--- config.mk ---
export PLATFORM = asap7
export DESIGN_NAME = ser2par8
export DESIGN_NICKNAME = d
export VERILOG_FILES = /design/src/rtl/ser2par8_pkg.sv /design/src/rtl/ser2par8.sv
export SDC_FILE = /design/constraint.sdc
export NUM_CORES = 1
export LEC_CHECK = 0
export ABC_CLOCK_PERIOD_IN_PS = 260
export BUFFER_PORTS_ARGS = -buffer_cell BUFx2_ASAP7_75t_R
export CAP_MARGIN = 20
export CORE_UTILIZATION = 56
export CORNER = BC
export DETAILED_ROUTE_END_ITERATION = 8
export GPL_ROUTABILITY_DRIVEN = 0
export MAX_ROUTING_LAYER = M5
export PLACE_DENSITY = 0.8
export RECOVER_POWER = 100
export SLEW_MARGIN = 0
export SYNTH_ARGS = -nofsm -noshare
export SYNTH_HDL_FRONTEND = slang
export SYNTH_SLANG_ARGS = --single-unit
--- constraint.sdc ---
# times in ps, capacitances in fF
create_clock -name clk -period 260 [get_ports clk]
set_input_delay 52 -clock clk [delete_from_list [all_inputs] [get_ports clk]]
set_output_delay 52 -clock clk [all_outputs]
set_load 5 [all_outputs]
--- src/rtl/ser2par8_pkg.sv ---
// ser2par8_pkg: shared widths, FSM state encoding and parity helper for the
// ser2par8 serial-to-parallel byte assembler.
package ser2par8_pkg;

    localparam int unsigned DATA_W = 8;   // assembled byte width
    localparam int unsigned CNT_W  = 3;   // bit-position counter width
    localparam int unsigned FCNT_W = 8;   // delivered-frame counter width

    // PARITY is only reachable when SER2PAR8_PARITY_EN is defined.
    typedef enum logic [1:0] {
        SHIFT  = 2'd0,
        PARITY = 2'd1,
        EMIT   = 2'd2
    } state_t;

    // Even parity: data bits plus parity bit must hold an even number of ones.
    function automatic logic even_par_ok(input logic [DATA_W-1:0] data,
                                         input logic              par);
        return ((^data) ^ par) == 1'b0;
    endfunction

endpackage

--- src/rtl/ser2par8.sv ---
// ser2par8: accepts one serial bit per s_valid/s_ready handshake, assembles
// eight of them into a byte and presents it on d with a one-cycle en strobe
// that loads a downstream 8-bit register owned by the parent.
//
// Build option: define SER2PAR8_PARITY_EN to take a ninth, even-parity bit
// per frame; a parity mismatch produces a par_err strobe instead of en.
//
// Ports:
//   clk        rising-edge clock
//   reset      synchronous active-high reset (highest priority)
//   clr        synchronous frame abort; discards the partial byte
//   s_valid    serial bit valid
//   s_data     serial bit
//   s_ready    block accepts a bit this cycle (low in EMIT and in reset)
//   d          registered assembled byte, updated only on a good frame
//   en         one-cycle load strobe for the downstream register
//   par_err    one-cycle parity-failure strobe (constant 0 without parity)
//   frame_cnt  count of bytes delivered via en, wraps 255 -> 0
//
// Parameter:
//   MSB_FIRST  0: first accepted bit lands in bit 0; 1: in bit 7
module ser2par8
    import ser2par8_pkg::*;
#(
    parameter bit MSB_FIRST = 1'b0
) (
    input  logic              clk,
    input  logic              reset,
    input  logic              clr,
    input  logic              s_valid,
    input  logic              s_data,
    output logic              s_ready,
    output logic [DATA_W-1:0] d,
    output logic              en,
    output logic              par_err,
    output logic [FCNT_W-1:0] frame_cnt
);

    localparam logic [CNT_W-1:0] LAST_POS = CNT_W'(DATA_W - 1);

    state_t              state, state_nxt;
    logic [CNT_W-1:0]    cnt, cnt_nxt;
    logic [DATA_W-1:0]   shreg, shreg_nxt;
    logic [DATA_W-1:0]   shreg_ins;
    logic [CNT_W-1:0]    pos;
    logic [DATA_W-1:0]   d_q, d_nxt;
    logic                en_q, en_nxt;
    logic [FCNT_W-1:0]   fcnt_q, fcnt_nxt;
    logic                accept;
`ifdef SER2PAR8_PARITY_EN
    logic                perr_q, perr_nxt;
`endif

    // Handshake: ready everywhere except the EMIT cycle and during reset.
    assign s_ready = ~reset & (state != EMIT);

    // A bit offered alongside clr is dropped along with the partial byte.
    assign accept = s_valid & s_ready & ~clr;

    // Byte position for the current bit, and the shift register with it merged.
    always_comb begin
        pos       = MSB_FIRST ? (LAST_POS - cnt) : cnt;
        shreg_ins = shreg;
        shreg_ins[pos] = s_data;
    end

    // Next-state and next-output logic.
    always_comb begin
        state_nxt = state;
        cnt_nxt   = cnt;
        shreg_nxt = shreg;
        d_nxt     = d_q;
        en_nxt    = 1'b0;
        fcnt_nxt  = fcnt_q;
`ifdef SER2PAR8_PARITY_EN
        perr_nxt  = 1'b0;
`endif

        unique case (state)
            SHIFT: begin
                if (accept) begin
                    shreg_nxt = shreg_ins;
                    cnt_nxt   = cnt + CNT_W'(1);
                    if (cnt == LAST_POS) begin
`ifdef SER2PAR8_PARITY_EN
                        state_nxt = PARITY;
`else
                        // Byte, strobe and count all land together so the
                        // EMIT cycle shows the new byte with en high.
                        state_nxt = EMIT;
                        d_nxt     = shreg_ins;
                        en_nxt    = 1'b1;
                        fcnt_nxt  = fcnt_q + FCNT_W'(1);
`endif
                    end
                end
            end

            PARITY: begin
`ifdef SER2PAR8_PARITY_EN
                if (accept) begin
                    state_nxt = EMIT;
                    if (even_par_ok(shreg, s_data)) begin
                        d_nxt    = shreg;
                        en_nxt   = 1'b1;
                        fcnt_nxt = fcnt_q + FCNT_W'(1);
                    end else begin
                        perr_nxt = 1'b1;
                    end
                end
`else
                state_nxt = SHIFT;
`endif
            end

            EMIT: begin
                state_nxt = SHIFT;
            end

            default: begin
                state_nxt = SHIFT;
            end
        endcase

        // Abort: the strobes already registered for an EMIT cycle still
        // complete; only the in-progress frame is thrown away.
        if (clr) begin
            state_nxt = SHIFT;
            cnt_nxt   = '0;
            shreg_nxt = '0;
        end
    end

    // State and output registers.
    always_ff @(posedge clk) begin
        if (reset) begin
            state  <= SHIFT;
            cnt    <= '0;
            shreg  <= '0;
            d_q    <= '0;
            en_q   <= 1'b0;
            fcnt_q <= '0;
        end else begin
            state  <= state_nxt;
            cnt    <= cnt_nxt;
            shreg  <= shreg_nxt;
            d_q    <= d_nxt;
            en_q   <= en_nxt;
            fcnt_q <= fcnt_nxt;
        end
    end

`ifdef SER2PAR8_PARITY_EN
    // Parity-failure strobe register.
    always_ff @(posedge clk) begin
        if (reset) begin
            perr_q <= 1'b0;
        end else begin
            perr_q <= perr_nxt;
        end
    end

    assign par_err = perr_q;
`else
    assign par_err = 1'b0;
`endif

    assign d         = d_q;
    assign en        = en_q;
    assign frame_cnt = fcnt_q;

endmodule

==> run metrics <==
Final Hold Vio Count 0; CTS Hold Bufs 0; synth unique cells 26; die area 62.3 sq um; Via density 6.08; Initial Util 0.588; CTS resizes 0; # setup viols final 0; hold depth 2; H-tree depth 1; Tightest Pin Transition 60.0 ps; worst-case vdd ir drop 7.12 mV; ranking of synthesized cells by area DFFHQNx1 (42%), AOI21x1 (6.0%), INVx1 (5.6%); Total Power 0.249 mW; Detail Placement HPWL 247 um; Num CTS Buffers 3; fmax 5000 MHz; post-place setup slack 50.5 ps; Synthesized Nets 156; largest area contributor in the netlist DFFHQNx1; Max Buffers Root-to-Sink 2; # DRC 0; Setup Total Neg Slack 0 ps; WL/cell 1.44 um; top cell type's share of synthesized area 0.420; startpoint class of the critical path flip-flop; nets 178; Initial DRC Count 36; endpoint class of the critical path flip-flop; slew margin rel. 0.813; CP required 292 ps; dpl cells 210; outcome finished clean; Top Ports 24; crit share post-route 0.770; sequential-to-total area share from yosys stat 0.420; final clock skew 3.83 ps; Worst R2R Path Depth 5; WP data arrival 232 ps; cell row count 21; non-filler cells, final 214; DR pass1 iterations 2; TritonCTS clock tree built; crit path max fanout 10; CP Class reg -> reg; clk slew on worst S/H paths 34 ps; worst-skew pair later-pin latency 39 ps; Inserted Diodes 0; Tot GR Track Use 0.0885; mapped cell area 19.4 sq um; Die H 7.89 um; Final WS setup 59.9 ps; largest net degree at the start of global routing 17; Final Util 0.657; clk sinks 28; Core Region 33.1 sq um; syn_area_per_cell 0.129 sq um; min cycle time layout 200 ps; DRT antenna net count 0; share of cells above drive strength 1 0.360; Remaining Overflow, GRT 0; total power per unit cell area 11,500 nW/um^2; vias in the first global route 1,272; P_leak 13.6 nW; Die Wd 7.89 um; RSZ-0062 raised after global routing no; Setup Fix Bufs, Post-CTS 0; maxcap violations 0; final max-slew violation count 0; Layout Area Growth over Synthesis 11.7%; IO Port Bufs 22; CTS root buffer BUFx2; number of synthesized register bits 28; YS warnings 1; Hold WC Path Type in -> reg; Cells after Synth 151; first-pass GRT wire length 543 um; aggregate routed wire length 309 um; via count 1,301
## placed cells by master, fill, tap and decap left out
cell and n:
OR4x1 4, NAND2x1 4, AND5x1 1, BUFx3 3
DFFHQNx1 28, AO21x1 7, OR5x1 5, OR3x1 7
NOR2x1 2, OAI21x1 6, OR4x2 1, AOI21x1 10
OR2x2 5, OA211x2 6, AND3x1 9, OA21x2 7
INVx1 26, AND3x2 1, INVx3 1, AND2x2 7
BUFx2 27, XNOR2x2 4, TIELOx1 1
## critical path: stages (launching register included)
cell	delay (ps)
DFFHQNx1	61
OR3x1	35
OR3x1	27
INVx1	29
OA21x2	24
OA21x2	16
## logic make-up (layout without fill, tap and decap cells)
logic type                Yosys count  count (layout)  share of synthesized area
other                               1               1                    0.00225
DFF                                28              28                      0.420
xor gates and xnor gates            4               4                     0.0330
and+or+nand+nor                    46              46                      0.221
buffers and inverters              36              57                      0.123
AOI/OAI and AO/OA                  36              36                      0.200
## cell usage after synthesis
| cell type | count |
|---|---|
| AND3x2 | 1 |
| BUFx4f | 1 |
| OAI21x1 | 6 |
| OR2x2 | 5 |
| AO21x1 | 7 |
| NAND2x1 | 4 |
| INVx5 | 1 |
| BUFx3 | 1 |
| BUFx12f | 1 |
| AND2x2 | 7 |
| BUFx2 | 4 |
| NOR2x1 | 2 |
| OR4x1 | 4 |
| OR4x2 | 1 |
| OR3x1 | 7 |
| DFFHQNx1 | 28 |
| AOI21x1 | 10 |
| AND5x1 | 1 |
| XNOR2x2 | 4 |
| TIELOx1 | 1 |
| BUFx6f | 3 |
| OA21x2 | 7 |
| INVx1 | 25 |
| AND3x1 | 9 |
| OR5x1 | 5 |
| OA211x2 | 6 |
## metal layers
layer	routed length, um	global-route usage
M2	121	0.143
M3	152	0.141
M4	19	0.0160
M5	16	0.0288
M6	0	-
M7	0	-
## sequential cells by signal, summed over array words and instances (netlist names)
name       cells
state          1
frame_cnt      8
d              8
cnt            3
en             1
shreg          7
## through the flow
stage	hold WS, ps	instance area (sq um)
floorplan	35.0	19.4
global placement	36.1	21.5
detailed placement	36.6	21.5
CTS	25.1	21.8
global route	25.7	21.7
finish	25.1	21.7
## final timing paths
path	startpoint	end	slack, ps
worst max-delay path	cnt[2]	d[5]	60
worst min-delay path	reset	frame_cnt[7]	25
worst max register to register	cnt[2]	d[5]	60
worst min register to register	shreg[2]	d[2]	38
## where the power goes
group | total (mW) | switching (mW) | internal (mW)
Combinational | 0.0168 | 0.0109 | 0.00587
Sequential | 0.162 | 0.000293 | 0.162
Clock | 0.0695 | 0.0512 | 0.0183
Total | 0.249 | 0.0623 | 0.186
## cell type report
| cell class | instances | area, sq um |
|---|---|---|
| Clock buffer | 3 | 0.219 |
| Sequential cell | 28 | 8.16 |
| Fill cell | 193 | 11.4 |
| Tap cell | 42 | 1.22 |
| Clock inverter | 1 | 0.0729 |
| Inverter | 26 | 1.14 |
| Tie cell | 1 | 0.0437 |
| Timing Repair Buffer | 27 | 2.01 |
| Multi-Input combinational cell | 86 | 8.84 |
No activity file was read; power rests on OpenSTA's default activity.
